The PDK used here is IHP SG13G2 with a modified .lib file: the timing, capacitance and power values were changed, while the .lef, .gds and wire RC files are unchanged. All results below are for the modified .lib, and differ from what the original PDK gives.

### src/rtl/addsub_mac_pipe.sv
// 3-stage (a +/- b) * c datapath with valid/ready backpressure, optional accumulate,
// and zero-operand multiplier gating with a saturating gated-result counter.
`timescale 1ns/1ps
module addsub_mac_pipe #(
  parameter int W     = 8,
  parameter int OUT_W = 16,
  parameter int CNT_W = 16
) (
  input  logic             clk,
  input  logic             reset,
  input  logic [W-1:0]     a,
  input  logic [W-1:0]     b,
  input  logic [W-1:0]     c,
  input  logic [1:0]       mode,
  input  logic             in_valid,
  output logic             in_ready,
  input  logic             acc_clr,
  output logic [OUT_W-1:0] d,
  output logic             out_valid,
  input  logic             out_ready,
  output logic [CNT_W-1:0] gate_cnt
);

  logic en1, en2, en3, load3;

  logic             v1_q, v2_q, v3_q;
  logic [W-1:0]     a1_q, b1_q, c1_q;
  logic [1:0]       mode1_q;
  logic [W:0]       sum2_q;
  logic [W-1:0]     c2_q;
  logic             z2_q, accm2_q;
  logic [OUT_W-1:0] d_q, d_d;
  logic [OUT_W-1:0] acc_q, acc_d;
  logic [CNT_W-1:0] gate_cnt_q, gate_cnt_d;

  logic [W:0]       sum_d;
  logic             z_d;
  logic [2*W:0]     prod_full;
  logic [OUT_W-1:0] prod, acc_base, acc_sum;

  // Enable chain runs from the sink backwards so bubbles collapse.
  assign en3      = !v3_q | out_ready;
  assign en2      = !v2_q | en3;
  assign en1      = !v1_q | en2;
  assign in_ready = en1;
  assign load3    = en3 & v2_q;

  always_ff @(posedge clk or posedge reset) begin
    if (reset) begin
      v1_q    <= 1'b0;
      a1_q    <= '0;
      b1_q    <= '0;
      c1_q    <= '0;
      mode1_q <= '0;
    end else if (en1) begin
      v1_q <= in_valid;
      if (in_valid) begin
        a1_q    <= a;
        b1_q    <= b;
        c1_q    <= c;
        mode1_q <= mode;
      end
    end
  end

  assign sum_d = mode1_q[0] ? ({1'b0, a1_q} + {1'b0, b1_q})
                            : ({1'b0, a1_q} - {1'b0, b1_q});
  assign z_d   = (c1_q == '0);

  // Multiplier operands hold on zero beats so the multiplier inputs do not toggle.
  always_ff @(posedge clk or posedge reset) begin
    if (reset) begin
      v2_q    <= 1'b0;
      sum2_q  <= '0;
      c2_q    <= '0;
      z2_q    <= 1'b0;
      accm2_q <= 1'b0;
    end else if (en2) begin
      v2_q <= v1_q;
      if (v1_q) begin
        z2_q    <= z_d;
        accm2_q <= mode1_q[1];
        if (!z_d) begin
          sum2_q <= sum_d;
          c2_q   <= c1_q;
        end
      end
    end
  end

  assign prod_full = {{W{1'b0}}, sum2_q} * {{(W+1){1'b0}}, c2_q};
  assign prod      = z2_q ? '0 : prod_full[OUT_W-1:0];
  assign acc_base  = acc_clr ? '0 : acc_q;
  assign acc_sum   = acc_base + prod;

  always_comb begin
    d_d        = d_q;
    acc_d      = acc_q;
    gate_cnt_d = gate_cnt_q;
    if (load3) begin
      d_d = accm2_q ? acc_sum : prod;
      if (z2_q && (gate_cnt_q != '1))
        gate_cnt_d = gate_cnt_q + CNT_W'(1);
    end
    if (load3 && accm2_q)
      acc_d = acc_sum;
    else if (acc_clr)
      acc_d = '0;
  end

  always_ff @(posedge clk or posedge reset) begin
    if (reset) begin
      v3_q       <= 1'b0;
      d_q        <= '0;
      acc_q      <= '0;
      gate_cnt_q <= '0;
    end else begin
      if (en3)
        v3_q <= v2_q;
      d_q        <= d_d;
      acc_q      <= acc_d;
      gate_cnt_q <= gate_cnt_d;
    end
  end

  assign d         = d_q;
  assign out_valid = v3_q;
  assign gate_cnt  = gate_cnt_q;

endmodule

### config.mk
export PLATFORM = ihp-sg13g2
export DESIGN_NAME = addsub_mac_pipe
export DESIGN_NICKNAME = d
export VERILOG_FILES = /design/src/rtl/addsub_mac_pipe.sv
export SDC_FILE = /design/constraint.sdc
export NUM_CORES = 1
export LEC_CHECK = 0
export ABC_AREA = 1
export BUFFER_PORTS_ARGS = -buffer_cell sg13g2_buf_2
export CAP_MARGIN = 5
export CORE_ASPECT_RATIO = 1.25
export CORE_MARGIN = 20
export CORE_UTILIZATION = 45
export CTS_CLUSTER_DIAMETER = 120
export DETAILED_ROUTE_END_ITERATION = 7
export GPL_ROUTABILITY_DRIVEN = 0
export LIB_FILES = /design/modified/sg13g2_stdcell_typ_1p20V_25C.lib
export SYNTH_ARGS = -nofsm -noshare
export SYNTH_HDL_FRONTEND = slang
export SYNTH_SLANG_ARGS = --single-unit
### constraint.sdc
create_clock -name clk -period 4.6 [get_ports clk]
set_clock_uncertainty 0.15 [all_clocks]
set_input_delay 0.92 -clock clk [delete_from_list [all_inputs] [get_ports clk]]
set_output_delay 0.92 -clock clk [all_outputs]
set_load 0.05 [all_outputs]
### ihp-sg13g2_excerpts/config.mk
# Excerpt of ihp-sg13g2/config.mk
# A value set with ?= is a default, which the design's own settings replace.
export DONT_USE_CELLS += \
sg13g2_lgcp_1 \
sg13g2_sighold \
sg13g2_slgcp_1 \
sg13g2_dfrbp_2
export CORE_MARGIN ?= 17.5
export PLACE_DENSITY ?= 0.65
export MIN_ROUTING_LAYER    ?= Metal2
export MAX_ROUTING_LAYER    ?= Metal5
### ihp-sg13g2_excerpts/tech.lef
# Excerpt of ihp-sg13g2/lef/sg13g2_tech.lef
LAYER Metal1
  TYPE ROUTING ;
  DIRECTION HORIZONTAL ;
  PITCH 0.42 ;
  WIDTH 0.16 ;
END Metal1
LAYER Metal2
  TYPE ROUTING ;
  DIRECTION VERTICAL ;
  PITCH 0.48 ;
  WIDTH 0.20 ;
END Metal2
LAYER Metal3
  TYPE ROUTING ;
  DIRECTION HORIZONTAL ;
  PITCH 0.42 ;
  WIDTH 0.20 ;
END Metal3
LAYER Metal4
  TYPE ROUTING ;
  DIRECTION VERTICAL ;
  PITCH 0.48 ;
  WIDTH 0.20 ;
END Metal4
LAYER Metal5
  TYPE ROUTING ;
  DIRECTION HORIZONTAL ;
  PITCH 0.42 ;
  WIDTH 0.20 ;
END Metal5
# Excerpt of ihp-sg13g2/lef/sg13g2_stdcell.lef
SITE CoreSite
  CLASS CORE ;
  SIZE 0.48 BY 3.78 ;
END CoreSite
### ihp-sg13g2_excerpts/setRC.tcl
# Excerpt of ihp-sg13g2/setRC.tcl
# Resistance in kohm and capacitance in pF, per um of wire. Final timing uses extracted values instead.
set_layer_rc -layer Metal2 -resistance 2.53519E-03 -capacitance 1.69121E-04
set_layer_rc -layer Metal3 -resistance 1.54329E-03 -capacitance 1.82832E-04
set_layer_rc -layer Metal4 -resistance 6.31424E-04 -capacitance 1.66454E-04
set_layer_rc -layer Metal5 -resistance 6.84051E-04 -capacitance 8.57431E-05
set_wire_rc -signal -resistance 2.07259E-03 -capacitance 1.73072E-04
set_wire_rc -clock -resistance 2.48603E-03 -capacitance 1.44812E-04
### ihp-sg13g2_excerpts/modified/cells.lib
/* modified .lib (not the original values) */
/* An excerpt, not the whole library; the values are the modified ones that the flow read. It holds,
   for a selection of cell families, the type with the most total area after synthesis of the first
   run. It also covers part of the worst setup path after synthesis of the first run. Some of that
   path's arcs have their delay table, with only the index points near the path's slews and loads.
   The other tables are samples, cut to their first index points. Other cells, attributes and tables
   are omitted. */
/* /design/modified/sg13g2_stdcell_typ_1p20V_25C.lib (modified) */
library (sg13g2_stdcell_typ_1p20V_25C) {
  delay_model : table_lookup;
  capacitive_load_unit (1,pf);
  leakage_power_unit : "1pW";
  time_unit : "1ns";
  voltage_unit : "1V";
  nom_voltage : 1.2;
  power_lut_template (POWER_7x7ds1) {
    variable_1 : input_transition_time;
    variable_2 : total_output_net_capacitance;
  }
  lu_table_template (TIMING_DELAY_7x7ds1) {
    variable_1 : input_net_transition;
    variable_2 : total_output_net_capacitance;
  }
  power_lut_template (passive_POWER_7x1ds1) {
    variable_1 : input_transition_time;
  }
  cell (sg13g2_a21oi_1) {
    area : 9.072;
    cell_leakage_power : 72.1205;
    pin (Y) {
      direction : "output";
      function : "!((A1*A2)+B1)";
      timing () {
        related_pin : "A1";
        timing_sense : negative_unate;
        timing_type : combinational;
        cell_rise (TIMING_DELAY_7x7ds1) {
          index_1 ("0.0186, 0.0966, 0.174");
          index_2 ("0.001, 0.0234");
          values ( \
            "0.0309607, 0.117944", \
            "0.0479475, 0.139367", \
            "0.0572462, 0.157378" \
          );
        }
      }
    }
    pin (A1) {
      direction : "input";
      capacitance : 0.00310434;
    }
    pin (A2) {
      direction : "input";
      capacitance : 0.00314097;
    }
    pin (B1) {
      direction : "input";
      capacitance : 0.00296464;
    }
  }
  cell (sg13g2_and2_1) {
    area : 9.072;
    cell_leakage_power : 49.5396;
    pin (X) {
      direction : "output";
      function : "(A*B)";
      timing () {
        related_pin : "A";
        timing_sense : positive_unate;
        timing_type : combinational;
        cell_rise (TIMING_DELAY_7x7ds1) {
          index_1 ("0.0186, 0.0966");
          index_2 ("0.001, 0.0234, 0.039");
          values ( \
            "0.052375, 0.106715, 0.14124", \
            "0.0778049, 0.132914, 0.167379" \
          );
        }
      }
    }
    pin (A) {
      direction : "input";
      capacitance : 0.00256799;
    }
    pin (B) {
      direction : "input";
      capacitance : 0.00256148;
    }
  }
  cell (sg13g2_buf_8) {
    area : 23.5872;
    cell_leakage_power : 263.222;
    pin (X) {
      direction : "output";
      function : "A";
      timing () {
        related_pin : "A";
        timing_sense : positive_unate;
        timing_type : combinational;
        cell_rise (TIMING_DELAY_7x7ds1) {
          index_1 ("0.0186, 0.0966, 0.174");
          index_2 ("0.001, 0.1872");
          values ( \
            "0.0374332, 0.0862364", \
            "0.0627646, 0.112356", \
            "0.0792449, 0.130152" \
          );
        }
      }
    }
    pin (A) {
      direction : "input";
      capacitance : 0.00762354;
    }
  }
  cell (sg13g2_dfrbpq_1) {
    area : 48.9888;
    cell_leakage_power : 204.206;
    pin (Q) {
      direction : "output";
      function : "IQ";
      timing () {
        related_pin : "CLK";
        timing_sense : non_unate;
        timing_type : rising_edge;
        cell_rise (TIMING_DELAY_7x7ds1) {
          index_1 ("0.0186, 0.0966, 0.174");
          index_2 ("0.001, 0.0234");
          values ( \
            "0.106292, 0.150658", \
            "0.13184, 0.176597", \
            "0.149295, 0.19397" \
          );
        }
      }
    }
    pin (CLK) {
      direction : "input";
      capacitance : 0.00326822;
      internal_power () {
        rise_power (passive_POWER_7x1ds1) {
          index_1 ("0.0186, 0.0966, 0.174");
          values ( \
            "0.00706995, 0.00682272, 0.00683962" \
          );
        }
      }
    }
    pin (D) {
      direction : "input";
      capacitance : 0.00167515;
    }
    pin (RESET_B) {
      direction : "input";
      capacitance : 0.00600226;
    }
    ff (IQ,IQN) {
      clear : "RESET_B'";
      clocked_on : "CLK";
      next_state : "D";
    }
  }
  cell (sg13g2_inv_1) {
    area : 5.4432;
    cell_leakage_power : 31.5016;
    pin (Y) {
      direction : "output";
      function : "!(A)";
      timing () {
        related_pin : "A";
        timing_sense : negative_unate;
        timing_type : combinational;
        cell_rise (TIMING_DELAY_7x7ds1) {
          index_1 ("0.0186, 0.0966");
          index_2 ("0.001, 0.0234, 0.039");
          values ( \
            "0.0129558, 0.053485, 0.0807263", \
            "0.025095, 0.0802488, 0.108575" \
          );
        }
      }
      internal_power () {
        related_pin : "A";
        rise_power (POWER_7x7ds1) {
          index_1 ("0.0186, 0.0966");
          index_2 ("0.001, 0.0234, 0.039");
          values ( \
            "0.000895838, 0.00115199, 0.00114847", \
            "0.000895573, 0.0010094, 0.00105463" \
          );
        }
      }
    }
    pin (A) {
      direction : "input";
      capacitance : 0.0029248;
    }
  }
  cell (sg13g2_mux2_1) {
    area : 18.144;
    cell_leakage_power : 145.34;
    pin (X) {
      direction : "output";
      function : "(!S*A0)+(S*A1)";
      timing () {
        related_pin : "A0";
        timing_sense : positive_unate;
        timing_type : combinational;
        cell_rise (TIMING_DELAY_7x7ds1) {
          index_1 ("0.0186, 0.0966");
          index_2 ("0.001, 0.0234");
          values ( \
            "0.0513233, 0.0972002", \
            "0.0743939, 0.120487" \
          );
        }
      }
    }
    pin (A0) {
      direction : "input";
      capacitance : 0.00372594;
    }
    pin (A1) {
      direction : "input";
      capacitance : 0.00386538;
    }
    pin (S) {
      direction : "input";
      capacitance : 0.00676742;
    }
  }
  cell (sg13g2_nand2_1) {
    area : 7.2576;
    cell_leakage_power : 51.9972;
    pin (Y) {
      direction : "output";
      function : "!(A*B)";
      timing () {
        related_pin : "A";
        timing_sense : negative_unate;
        timing_type : combinational;
        cell_fall (TIMING_DELAY_7x7ds1) {
          index_1 ("0.0186, 0.0966");
          index_2 ("0.001, 0.0234");
          values ( \
            "0.0180896, 0.0744852", \
            "0.0317587, 0.0993594" \
          );
        }
      }
      internal_power () {
        related_pin : "B";
        rise_power (POWER_7x7ds1) {
          index_1 ("0.0186, 0.0966");
          index_2 ("0.001, 0.0234, 0.039");
          values ( \
            "0.00120843, 0.00129983, 0.00128454", \
            "0.00111393, 0.0012155, 0.00121872" \
          );
        }
      }
    }
    pin (A) {
      direction : "input";
      capacitance : 0.00300137;
    }
    pin (B) {
      direction : "input";
      capacitance : 0.00309724;
    }
  }
  cell (sg13g2_nand3_1) {
    area : 9.072;
    pin (Y) {
      direction : "output";
      function : "!(A*B*C)";
      timing () {
        related_pin : "A";
        timing_sense : negative_unate;
        timing_type : combinational;
        cell_fall (TIMING_DELAY_7x7ds1) {
          index_1 ("0.0186, 0.0966");
          index_2 ("0.039, 0.0648, 0.108");
          values ( \
            "0.163984, 0.256148, 0.410467", \
            "0.186404, 0.278788, 0.433233" \
          );
        }
      }
    }
    pin (A) {
      direction : "input";
      capacitance : 0.00299496;
    }
    pin (B) {
      direction : "input";
      capacitance : 0.00312987;
    }
    pin (C) {
      direction : "input";
      capacitance : 0.00309834;
    }
  }
  cell (sg13g2_nor2_1) {
    area : 7.2576;
    cell_leakage_power : 29.8525;
    pin (Y) {
      direction : "output";
      function : "!(A+B)";
      timing () {
        related_pin : "A";
        timing_sense : negative_unate;
        timing_type : combinational;
        cell_rise (TIMING_DELAY_7x7ds1) {
          index_1 ("0.0186, 0.0966, 0.174");
          index_2 ("0.001, 0.0234, 0.039");
          values ( \
            "0.0343973, 0.141792, 0.215411", \
            "0.0538007, 0.167313, 0.241179", \
            "0.0643438, 0.189581, 0.264389" \
          );
        }
      }
    }
    pin (A) {
      direction : "input";
      capacitance : 0.00319271;
    }
    pin (B) {
      direction : "input";
      capacitance : 0.00306501;
    }
  }
  cell (sg13g2_o21ai_1) {
    area : 9.072;
    cell_leakage_power : 91.1808;
    pin (Y) {
      direction : "output";
      function : "!((A1+A2)*B1)";
      timing () {
        related_pin : "A1";
        timing_sense : negative_unate;
        timing_type : combinational;
        cell_rise (TIMING_DELAY_7x7ds1) {
          index_1 ("0.0186, 0.0966");
          index_2 ("0.001, 0.0234");
          values ( \
            "0.0347576, 0.116286", \
            "0.0495811, 0.133137" \
          );
        }
      }
    }
    pin (A1) {
      direction : "input";
      capacitance : 0.00384357;
    }
    pin (A2) {
      direction : "input";
      capacitance : 0.00380828;
    }
    pin (B1) {
      direction : "input";
      capacitance : 0.00365898;
    }
  }
  cell (sg13g2_or2_1) {
    area : 9.072;
    cell_leakage_power : 73.5328;
    pin (X) {
      direction : "output";
      function : "(A+B)";
      timing () {
        related_pin : "A";
        timing_sense : positive_unate;
        timing_type : combinational;
        cell_rise (TIMING_DELAY_7x7ds1) {
          index_1 ("0.0186, 0.0966");
          index_2 ("0.001, 0.0234");
          values ( \
            "0.0518574, 0.112554", \
            "0.086048, 0.147226" \
          );
        }
      }
    }
    pin (A) {
      direction : "input";
      capacitance : 0.00264156;
    }
    pin (B) {
      direction : "input";
      capacitance : 0.00245792;
    }
  }
  cell (sg13g2_xnor2_1) {
    area : 14.5152;
    cell_leakage_power : 144.128;
    pin (Y) {
      direction : "output";
      function : "!(A^B)";
      timing () {
        related_pin : "A";
        timing_sense : non_unate;
        timing_type : combinational;
        cell_rise (TIMING_DELAY_7x7ds1) {
          index_1 ("0.0186, 0.0966");
          index_2 ("0.001, 0.0234, 0.039");
          values ( \
            "0.0429729, 0.147268, 0.218314", \
            "0.0647309, 0.172681, 0.244014" \
          );
        }
      }
    }
    pin (A) {
      direction : "input";
      capacitance : 0.0059591;
    }
    pin (B) {
      direction : "input";
      capacitance : 0.00539361;
    }
  }
}
The following results are with the modified .lib, not the original.
Word-level counts from Yosys, hierarchy flattened. Index checks and enable logic that the tools add are counted.

Bits in registers: 96. Bits of input ports: 31. Output and inout bits: 34.

$add $sub $neg: 4. Multipliers: 1. Equal/unequal tests: 1. Mux-type cells: 5. Bitwise operators: 5. Reductions and logical operators: 10.

Operators by type and width (number): $mux W16 (4); $add A16 B1 Y16 const B (1); $add A16 B16 Y16 (1); $mul A9 B8 Y16 (1); $ne A16 B16 Y1 const B (1); $add A8 B8 Y9 (1); $mux W9 (1); $sub A8 B8 Y9 (1); $logic_not A8 Y1 (1); $reduce_and A2 Y1 (3); $logic_not A1 Y1 (3); $or A1 B1 Y1 (3); $reduce_and A3 Y1 (1); $logic_and A1 B1 Y1 (2); $and A1 B1 Y1 (1); $not A1 Y1 (1).

Logic depth before layout (Yosys ltp). Gate-level depths: netlist of the first run.

Depth after elaboration: 5. Gate-level depth with buffers: 41. Gate-level depth less buffers: 40.

Worst setup path before layout of the first run. Ideal clock, no wire load.

Kind: input-to-output. From: input port out_ready. To: output port in_ready. Arrival: 1.222 ns. Setup slack: 2.308 ns. Stages: 4. Path buffers: 0. Cell sequence: inv_1 nand2_1 inv_1 nand3_1.

Cells in the longest elaborated chain, start to end: 3.

RTL lines: start, declared (RTL line 20) `input logic out_ready,`; $or A1 B1 Y1 (RTL line 42) `assign en3 = !v3_q | out_ready;`; $or A1 B1 Y1 (RTL line 43) `assign en2 = !v2_q | en3;`; $or A1 B1 Y1 (RTL line 44) `assign en1 = !v1_q | en2;`; end, declared (RTL line 16) `output logic in_ready,`.

No other way between the ends.

Worst setup path after layout of the first run. Ends and elaborated chain as after synthesis.

The excerpt's cells in the synthesized netlist of the first run.
Cells by type: dfrbpq_1 (number 96, area of all instances 4702.9 µm²); nand2_1 (number 359, area of all instances 2605.5 µm²); nand3_1 (number 157, area of all instances 1424.3 µm²); inv_1 (number 166, area of all instances 903.6 µm²); xnor2_1 (number 56, area of all instances 812.9 µm²); mux2_1 (number 33, area of all instances 598.8 µm²); o21ai_1 (number 64, area of all instances 580.6 µm²); buf_8 (number 14, area of all instances 330.2 µm²); a21oi_1 (number 26, area of all instances 235.9 µm²); nor2_1 (number 22, area of all instances 159.7 µm²); and2_1 (number 7, area of all instances 63.5 µm²); or2_1 (number 1, area of all instances 9.1 µm²); other types (18) (number 167, area of all instances 1865.1 µm²); all cells (number 1168, area of all instances 14291.9 µm²).

Worst setup path after synthesis of the first run, arc by arc. Ideal clock, no wire load.

Kind: input-to-output. Arrival at the input port: 0.9200 ns.

Arcs: inv_1 (timing arc A -> Y, transitions fall -> rise, input slew 0.0000 ns, load capacitance 0.0030 pF, cell delay 0.0134 ns); nand2_1 (timing arc A -> Y, transitions rise -> fall, input slew 0.0106 ns, load capacitance 0.0058 pF, cell delay 0.0286 ns); inv_1 (timing arc A -> Y, transitions fall -> rise, input slew 0.0361 ns, load capacitance 0.0092 pF, cell delay 0.0318 ns); nand3_1 (timing arc A -> Y, transitions rise -> fall, input slew 0.0303 ns, load capacitance 0.0559 pF, cell delay 0.2279 ns).

Arrival: 1.2217 ns. Required time: 3.5300 ns. Setup slack: 2.3083 ns.

The following results are with the modified .lib, not the original.
==> results.json, run 1 <==
{
  "final_min_period_over_clock_period": 0.4945,
  "critPathCaptureType": "primary output",
  "net_count_of_the_finished_layout": 1300,
  "detail_route.wl_per_cell_um": 18.74,
  "rsz0062_at_grt": "no",
  "cts.sinks": 96,
  "route.detailed.drc": 0,
  "fp-row-count": 52,
  "first_global_vias": 6873,
  "data_required_time_of_the_worst_path_ns": 3.53,
  "drt_wl_total_um": 23750,
  "ys_types": 30,
  "crit_type": "in2out",
  "hold_depth": 2,
  "area.growth.synth_to_final_pct": 8.062,
  "insertedDiodeCount": 0,
  "drv_fanout": 1,
  "cts_repair_resize_count": 0,
  "synth.yosys.warnings": 1,
  "synth_nets": 1199,
  "postSynthRegisterBits": 96,
  "max_freq_ghz": 0.4396,
  "hold_ws_ns": 0.03186,
  "detailedPlacementHpwl_um": 19850,
  "synth_area_per_cell_um2": 12.24,
  "clk_latency_ns": 0.19,
  "timing.reg2reg.worst_path_depth": 30,
  "critPathSlowestCell": "sg13g2_buf_2",
  "firstDrtPassIters": 4,
  "grt_max_degree": 17,
  "metal3_length_um": 9624,
  "worst_slew_pin_tran_ns": 0.1831,
  "initial_utilization": 0.4576,
  "ios": 65,
  "overall_routing_resource_usage": 0.06942,
  "core-area_um2": 31230,
  "cts_setup_buffers": 0,
  "cp_slowest_stage_delay_ns": 0.10,
  "hold_path.class": "reg2reg",
  "min_period_ns": 2.275,
  "wl_metal2_um": 13440,
  "drv_cap": 0,
  "place_worst_setup_slack_ns": 2.206,
  "io_buffer_count": 64,
  "die_width_um": 199.4,
  "final_hold_viol_count": 0,
  "final_max_slew_viol_count": 0,
  "detailedRoute.firstIterationViolations": 270,
  "grt_pass1_wl_um": 39820,
  "final_critical_path_setup_slack_ns": 2.325,
  "die_y_um": 239.3,
  "globalRouteOverflowTotal": 0,
  "tritoncts": "done",
  "fin_tns_setup_ns": 0,
  "critical_path_peak_fanout": 3,
  "cts.htree.levels": 4,
  "cell_area_after_synthesis_um2": 14290,
  "slew_headroom": 0.9270,
  "route.detailed.vias_per_inst": 5.475,
  "numCtsBuffers": 17,
  "worst_ep_arrival_time_ns": 1.20,
  "antenna_found_initial": 0,
  "cts.reportedPaths.clkPinSlew_ns": 0.02,
  "failed_checks": "max-fanout violations",
  "worstPathCellList": "buf_2 -> inv_1 -> nand2_1 -> inv_1 -> nand3_1 -> buf_2",
  "outcome": "complete, but fails checks",
  "clock_path_buffers": 2,
  "setup.worst_path.start_class": "primary input",
  "drt.antenna.violating_nets": 0,
  "metal4RoutedLength_um": 655,
  "tapCellCount": 0,
  "synth_seq_area_share": 0.3291,
  "clock-root-buffer": "sg13g2_buf_8",
  "postCtsHoldBufs": 0,
  "design.die.area_um2": 47710,
  "post_synth_inst_count": 1168,
  "post_route_cells_drive_above_1_share": 0.1184,
  "report.final.setup_viol": 0,
  "routed-via-count": 6937
}
## synth_stat cells
master,n,share of area
sg13g2_a21o_1,6,0.0053
sg13g2_a21oi_1,26,0.017
sg13g2_a21oi_2,3,0.0030
sg13g2_a22oi_1,3,0.0023
sg13g2_and2_1,7,0.0044
sg13g2_buf_1,14,0.0071
sg13g2_buf_16,2,0.0063
sg13g2_buf_2,2,0.0013
sg13g2_buf_8,14,0.023
sg13g2_dfrbpq_1,96,0.33
sg13g2_inv_1,166,0.063
sg13g2_inv_2,5,0.0025
sg13g2_inv_4,1,0.00076
sg13g2_mux2_1,33,0.042
sg13g2_nand2_1,359,0.18
sg13g2_nand2_2,50,0.038
sg13g2_nand2b_1,28,0.018
sg13g2_nand2b_2,7,0.0071
sg13g2_nand3_1,157,0.10
sg13g2_nand3b_1,6,0.0053
sg13g2_nand4_1,14,0.011
sg13g2_nor2_1,22,0.011
sg13g2_nor2_2,3,0.0023
sg13g2_nor2b_1,5,0.0032
sg13g2_nor3_1,1,0.00063
sg13g2_nor4_1,2,0.0015
sg13g2_o21ai_1,64,0.041
sg13g2_or2_1,1,0.00063
sg13g2_xnor2_1,56,0.057
sg13g2_xor2_1,15,0.015
## area by class of cell
cell class	count	area, um^2
fill	1947	15790
multi-input combinational	868	8098
sequential	96	4703
inverter	172	950.7
timing repair buffer	114	943.5
clock buffer	17	749.3
## per-stage QoR
step                utilization  instances  instance area [um^2]
floorplan                     -       1168                 14290
global placement         0.4705       1250                 14690
detailed placement       0.4705       1250                 14690
CTS                      0.4945       1267                 15440
global route             0.4945       1267                 15440
finish                   0.4945       1267                 15440
## final timing paths
check / slack, ns / startpoint / to
setup reg to reg: 2.68 / c2_q[2]$_DFFE_PP0P_ / d[14]$_DFFE_PP0P_
hold reg to reg: 0.03 / sum2_q[3]$_DFFE_PP0P_ / sum2_q[3]$_DFFE_PP0P_
min in group asynchronous: 0.81 / reset / acc_q[1]$_DFF_PP0_
setup / recovery: 2.33 / out_ready / in_ready
hold / removal: 0.03 / sum2_q[3]$_DFFE_PP0P_ / sum2_q[3]$_DFFE_PP0P_
max in group asynchronous: 2.71 / reset / a1_q[5]$_DFFE_PP0P_
## critical path, delay by kind of cell
kind	cells	cell delay, ns
simple gates	2	0.09
buf+inv	4	0.20
## per-layer routing
metal,part of all wire,GRT usage
Metal2,0.57,0.1787
Metal3,0.41,0.1062
Metal4,0.028,0
Metal5,0.00088,0
## flip-flops by register name, indices dropped and copies added (netlist names), 2 cells and up
register and count:
b1_q 8, c1_q 8, sum2_q 9, d 16, c2_q 8, acc_q 16, mode1_q 2, gate_cnt 16
a1_q 8
## kinds of logic (layout without fill, tap and decap cells)
kind of cell | Yosys count | count (layout) | share of synthesized area
AO/OA/AOI/OAI | 102 | 102 | 0.06778
XOR/XNOR | 71 | 71 | 0.07211
buffers and inverters | 204 | 303 | 0.1044
flip-flops | 96 | 96 | 0.3291
multiplexers | 33 | 33 | 0.04189
AND/OR/NAND/NOR | 662 | 662 | 0.3848
## cells in the final DEF, fill, tap and decap left out, types with 2 or more instances in the layout
| cell | count |
|---|---|
| sg13g2_nand3b_1 | 6 |
| sg13g2_a21oi_2 | 3 |
| sg13g2_nor2_2 | 3 |
| sg13g2_mux2_1 | 33 |
| sg13g2_nor2b_1 | 5 |
| sg13g2_nor2_1 | 22 |
| sg13g2_o21ai_1 | 64 |
| sg13g2_xor2_1 | 15 |
| sg13g2_and2_1 | 7 |
| sg13g2_buf_16 | 16 |
| sg13g2_dfrbpq_1 | 96 |
| sg13g2_buf_2 | 64 |
| sg13g2_nand2_2 | 50 |
| sg13g2_a21oi_1 | 26 |
| sg13g2_buf_1 | 50 |
| sg13g2_a21o_1 | 6 |
| sg13g2_nand2_1 | 359 |
| sg13g2_nand2b_1 | 28 |
| sg13g2_nand2b_2 | 7 |
| sg13g2_nand3_1 | 157 |
| sg13g2_inv_1 | 166 |
| sg13g2_xnor2_1 | 56 |
| sg13g2_nor4_1 | 2 |
| sg13g2_nand4_1 | 14 |
| sg13g2_inv_2 | 5 |
| sg13g2_a22oi_1 | 3 |
Power of run 1 is not shown: default switching activity piles up to over one toggle a cycle in this logic, so the estimate is an artifact.
==> run 2: changes to the inputs <==
Settings changed: ABC_AREA 1 to 0.
Clock period 4.6 ns to 1.95 ns, I/O delays scaled along.
The following results are with the modified .lib, not the original.
==> run 2 against run 1 <==
The flow finishes with violations (max-fanout violations, negative setup slack). Synthesized area increased by 15%. Hold slack got worse by 0.0062 ns. Final cell count grew 36%. Worst setup slack worse by 2.7 ns. Design area grew 38%. Global-route usage grew 1.6 points. Sequential share of layout area down 8.3 points. Critical endpoint is now acc_q[4]$_DFF_PP0_. Die area rose by 12%. Flip-flop and latch count did not move. Critical path depth up 33. Clock-buffer cell count unchanged.
==> results.json, run 2 <==
{
  "firstDrtPassIters": 5,
  "synth.largest_area_cell": "sg13g2_dfrbpq_1",
  "max_freq_ghz": 0.4268,
  "route.detailed.drc": 0,
  "ios": 65,
  "initial_utilization": 0.4627,
  "clk_latency_ns": 0.19,
  "insertedDiodeCount": 0,
  "post_synth_inst_count": 1209,
  "die_width_um": 210.7,
  "numCtsBuffers": 17,
  "cts.htree.levels": 4,
  "worst_ep_arrival_time_ns": 2.31,
  "synth_nets": 1240,
  "final_hold_viol_count": 0,
  "detailedPlacementHpwl_um": 26900,
  "fillCellCount": 1954,
  "area.growth.synth_to_final_pct": 29.97,
  "rsz0062_at_grt": "yes",
  "worst_slew_pin_tran_ns": 0.2016,
  "gr-usage-metal2": 0.2318,
  "report.final.setup_viol": 17,
  "ys_top_cells_by_count": "sg13g2_nand2_1 (164), sg13g2_xnor2_1 (122), sg13g2_dfrbpq_1 (96), sg13g2_o21ai_1 (96), sg13g2_nor2_1 (94)",
  "failed_checks": "max-fanout violations, negative setup slack",
  "die_y_um": 253.4,
  "synth_seq_area_share": 0.2869,
  "antenna_found_initial": 0,
  "first_global_vias": 9286,
  "critPathCaptureType": "flop",
  "layout.cells.most_common_list": "sg13g2_buf_1 (397), sg13g2_buf_2 (155), sg13g2_nand2_1 (154)",
  "cts.sinks": 96,
  "cell_area_after_synthesis_um2": 16390,
  "tapCellCount": 0,
  "tritoncts": "done",
  "routed-via-count": 9744,
  "clock-root-buffer": "sg13g2_buf_8",
  "grt_pass1_wl_um": 55640,
  "synth_area_per_cell_um2": 13.56,
  "fin_tns_setup_ns": -4.891,
  "fp-row-count": 55,
  "slew_headroom": 0.9196,
  "critical_path_peak_fanout": 7,
  "cp_slowest_stage_delay_ns": 0.14,
  "drt_wl_total_um": 34910,
  "drv_cap": 0,
  "globalRoutemetal3Util": 0.1223,
  "outcome": "complete, but fails checks",
  "final_critical_path_setup_slack_ns": -0.3932,
  "core-area_um2": 35430,
  "layout.area.seq_um2": 4719,
  "min_period_ns": 2.343,
  "globalRouteOverflowTotal": 0,
  "ys_types": 38,
  "io_buffer_count": 64,
  "place_worst_setup_slack_ns": -0.4528,
  "postCtsHoldBufs": 0,
  "detail_route.wl_per_cell_um": 20.32,
  "hold_path.class": "reg2reg",
  "synth.yosys.warnings": 1,
  "critPathSlowestCell": "sg13g2_dfrbpq_2",
  "multi_input_area_um2": 10910,
  "cts.reportedPaths.clkPinSlew_ns": 0.02,
  "clock_path_buffers": 2,
  "synth_top_cell_area_share": 0.2869,
  "final_min_period_over_clock_period": 1.202,
  "overall_routing_resource_usage": 0.08565,
  "route.detailed.vias_per_inst": 5.672,
  "ys.flop_type": "sg13g2_dfrbpq_1",
  "area_contributors_post_synth": "sg13g2_dfrbpq_1 (29%), sg13g2_xnor2_1 (11%), sg13g2_nand2_1 (7.3%)",
  "globalRoute.busiestLayer": "Metal2",
  "mostFrequentLayoutCell": "sg13g2_buf_1",
  "data_required_time_of_the_worst_path_ns": 1.91,
  "postSynthRegisterBits": 96,
  "final_max_slew_viol_count": 0,
  "design.die.area_um2": 53390,
  "post_route_cells_drive_above_1_share": 0.1630,
  "drv_fanout": 1,
  "grt_max_degree": 17,
  "path_common_cell": "sg13g2_buf_1",
  "crit_type": "reg2reg",
  "net_count_of_the_finished_layout": 1751,
  "drt.antenna.violating_nets": 0,
  "grt.metal4_usage": 0.0009039,
  "leading_cell_type_by_number_of_instances_after_synthesis": "sg13g2_nand2_1",
  "detailedRoute.firstIterationViolations": 484,
  "setup.worst_path.start_class": "flop"
}
## run 2: cell count changes in the layout (fill, tap and decap cells not counted), moves of 66 or more
cell / change
sg13g2_buf_1: +347
sg13g2_buf_2: +91
sg13g2_inv_1: -135
sg13g2_nand2_1: -205
sg13g2_nand3_1: -112
sg13g2_xnor2_1: +66
## run 2: per-layer routing
metal | share of wire | wire, um
Metal2 | 0.57 | 19750
Metal4 | 0.047 | 1640
Metal3 | 0.39 | 13520
Metal5 | 0 | 0
## run 2: repair_timing
item,in CTS,in global routing
setup endpoints to repair,16,18
cloned,0,0
gates resized for setup,46,61
setup buffers,68,42
pin swaps,42,76
## run 2: worst paths after layout
kind                                        from                    end  slack, ns  depth (start not counted)
max                        sum2_q[0]$_DFFE_PP0P_     acc_q[4]$_DFF_PP0_      -0.39                         39
min                             d[5]$_DFFE_PP0P_       d[5]$_DFFE_PP0P_       0.03                          2
max reg2reg                sum2_q[0]$_DFFE_PP0P_     acc_q[4]$_DFF_PP0_      -0.39                         39
min reg2reg                     d[5]$_DFFE_PP0P_       d[5]$_DFFE_PP0P_       0.03                          2
max in group asynchronous                  reset  sum2_q[6]$_DFFE_PP0P_       0.95                          5
min in group asynchronous                  reset     acc_q[2]$_DFF_PP0_       0.27                          2
## run 2: per-stage QoR
step | hold WS, ns | instances | util | cell area (um^2)
2_1_floorplan | 0.02676 | 1209 | - | 16410
5_1_grt | 0.03585 | 1718 | 0.6014 | 21310
4_1_cts | 0.02791 | 1686 | 0.5867 | 20790
3_3_place_gp | 0.02221 | 1602 | 0.5463 | 19350
3_5_place_dp | 0.02378 | 1602 | 0.5463 | 19350
6_report | 0.02568 | 1718 | 0.6014 | 21310
## run 2: cells by family (layout without fill, tap and decap cells)
kind of cell / after synthesis / count (layout) / synth area share
DFF: 96 / 96 / 0.2869
AOI/OAI and AO/OA: 241 / 241 / 0.1506
and+or+nand+nor: 526 / 526 / 0.2804
buffers and inverters: 115 / 624 / 0.06520
muxes: 50 / 50 / 0.05667
xor gates and xnor gates: 181 / 181 / 0.1603
## run 2: critical path, delay by kind of cell (launching register included)
family                    cells  cell delay, ns
xor gates and xnor gates      4            0.34
AOI/OAI and AO/OA             2            0.09
and+or+nand+nor               1            0.04
muxes                         1            0.14
buffers and inverters        31            1.37
DFF                           1            0.14
## run 2: area by class of cell
type / count / area share
Sequential cell: 96 / 0.2215
Inverter: 31 / 0.007920
Clock buffer: 17 / 0.03517
Multi-Input combinational cell: 998 / 0.5119
Timing Repair Buffer: 576 / 0.2235
Power of run 2 is left out for the same reason.
==> run 3: changes to the inputs <==
Settings changed: HOLD_SLACK_MARGIN set to 0.05.
The following results are with the modified .lib, not the original.
==> run 3 against run 2 <==
The flow still finishes with violations (max-fanout violations, negative setup slack). Worst setup slack lost 0.0052 ns. Die area is the same. Wire length grew 0.72%. Hold slack gained 0.022 ns. Register-to-register slack is essentially flat. Global-route usage grew 0.074 points.
==> results.json, run 3 (synthesis gave the netlist of run 2 again) <==
{
  "layout.area.seq_um2": 4719,
  "cts.htree.levels": 4,
  "drt.antenna.violating_nets": 0,
  "area.growth.synth_to_final_pct": 31.37,
  "critPathCaptureType": "flop",
  "data_required_time_of_the_worst_path_ns": 1.91,
  "final_max_slew_viol_count": 0,
  "tapCellCount": 0,
  "route.top_layer_used": "Metal4",
  "grt_pass1_wl_um": 56090,
  "io_buffer_count": 64,
  "drt_wl_total_um": 35160,
  "first_global_vias": 9352,
  "initial_utilization": 0.4627,
  "ios": 65,
  "clock_path_buffers": 2,
  "firstDrtPassIters": 5,
  "grt_max_degree": 17,
  "critical_path_peak_fanout": 7,
  "timing.reg2reg.worst_path_depth": 39,
  "route.detailed.drc": 0,
  "final_hold_viol_count": 0,
  "max_freq_ghz": 0.4258,
  "drv_cap": 0,
  "failed_checks": "max-fanout violations, negative setup slack",
  "report.final.setup_viol": 17,
  "hold_path.class": "reg2reg",
  "route.detailed.vias_per_inst": 5.654,
  "rr_startpoint": "sum2_q[0]$_DFFE_PP0P_",
  "detail_route.wl_per_cell_um": 20.30,
  "final_min_period_over_clock_period": 1.204,
  "multi_input_area_um2": 10910,
  "detailedRoute.firstIterationViolations": 467,
  "setup.worst_path.start_class": "flop",
  "place_worst_setup_slack_ns": -0.4528,
  "critPathSlowestCell": "sg13g2_dfrbpq_2",
  "crit_type": "reg2reg",
  "final_cells": 1732,
  "worst_slew_pin_tran_ns": 0.2016,
  "die_y_um": 253.4,
  "cts.sinks": 96,
  "wl_metal2_um": 19990,
  "drv_fanout": 1,
  "fp-row-count": 55,
  "worst_ep_arrival_time_ns": 2.31,
  "outcome": "complete, but fails checks",
  "timing.critical_path.to": "acc_q[4]$_DFF_PP0_",
  "tritoncts": "done",
  "overall_routing_resource_usage": 0.08639,
  "routed-via-count": 9792,
  "r2r_slack_ns": -0.40,
  "min_period_ns": 2.348,
  "cp_slowest_stage_delay_ns": 0.14,
  "fillCellCount": 1949,
  "metal4RoutedLength_um": 1588,
  "clock-root-buffer": "sg13g2_buf_8",
  "path_common_cell": "sg13g2_buf_1",
  "insertedDiodeCount": 0,
  "metal3_length_um": 13590,
  "slew_headroom": 0.9196,
  "placed_cells": 1602,
  "fin_tns_setup_ns": -4.882,
  "rsz0062_at_grt": "yes",
  "layout.cells.most_common_list": "sg13g2_buf_1 (397), sg13g2_buf_2 (155), sg13g2_nand2_1 (154)",
  "antenna_found_initial": 0,
  "timing.critical_path.from": "sum2_q[0]$_DFFE_PP0P_",
  "detailedPlacementHpwl_um": 26900,
  "net_count_of_the_finished_layout": 1765,
  "numCtsBuffers": 17,
  "cts.reportedPaths.clkPinSlew_ns": 0.02,
  "clk_latency_ns": 0.19,
  "globalRouteOverflowTotal": 0,
  "rr_endpoint": "acc_q[4]$_DFF_PP0_",
  "core-area_um2": 35430,
  "mostFrequentLayoutCell": "sg13g2_buf_1",
  "design.die.area_um2": 53390,
  "final_critical_path_setup_slack_ns": -0.3984,
  "post_route_cells_drive_above_1_share": 0.1617,
  "die_width_um": 210.7
}
==> run 3: changes by cell type in the layout (fill, tap and decap cells not counted), sizes merged <==
cell	change
dlygate4sd3	+14
==> run 3: worst min-delay path by stage <==
stage / from / to / slack (ns) / cells after the start
2_1_floorplan: v1_q$_DFFE_PP0P_ / v2_q$_DFFE_PP0P_ / 0.03 / 1
3_3_place_gp: d[8]$_DFFE_PP0P_ / d[8]$_DFFE_PP0P_ / 0.02 / 2
3_5_place_dp: d[4]$_DFFE_PP0P_ / d[4]$_DFFE_PP0P_ / 0.02 / 2
4_1_cts: gate_cnt[9]$_DFFE_PP0P_ / gate_cnt[9]$_DFFE_PP0P_ / 0.05 / 1
5_1_grt: gate_cnt[6]$_DFFE_PP0P_ / gate_cnt[6]$_DFFE_PP0P_ / 0.06 / 1
6_report: gate_cnt[6]$_DFFE_PP0P_ / gate_cnt[6]$_DFFE_PP0P_ / 0.05 / 1
==> run 3: area by class of cell <==
cell class / count / area share
Multi-Input combinational cell: 998 / 0.5064
Clock buffer: 17 / 0.03480
Sequential cell: 96 / 0.2191
Timing Repair Buffer: 590 / 0.2318
Inverter: 31 / 0.007836
==> run 3: worst max-delay path, delay by kind of cell (launching register included) <==
kind | cells | cell delay [ns]
buffers and inverters | 31 | 1.37
xor gates and xnor gates | 4 | 0.34
DFF | 1 | 0.14
muxes | 1 | 0.14
AOI/OAI and AO/OA | 2 | 0.09
and+or+nand+nor | 1 | 0.04
==> run 3: metal layers <==
layer / track usage / up-vias
Metal4: 0.0009039 / 0
Metal1: - / 5243
Metal5: 0 / -
Metal3: 0.1232 / 292
Metal2: 0.2340 / 4257
==> run 3: repair_timing <==
item,4_1_cts,5_1_grt
setup buffers,68,42
hold buffers,14,0
setup endpoints to repair,16,18
hold endpoints to repair,14,0
gates resized for setup,46,61
pin swaps,42,76
==> run 3: through the flow <==
stage	hold slack (ns)	instance area, um^2	util
floorplan	0.02676	16410	-
global placement	0.02221	19350	0.5463
detailed placement	0.02378	19350	0.5463
CTS	0.05059	21010	0.5932
global route	0.05895	21540	0.6079
finish	0.04818	21540	0.6079
Power of run 3 is left out for the same reason.
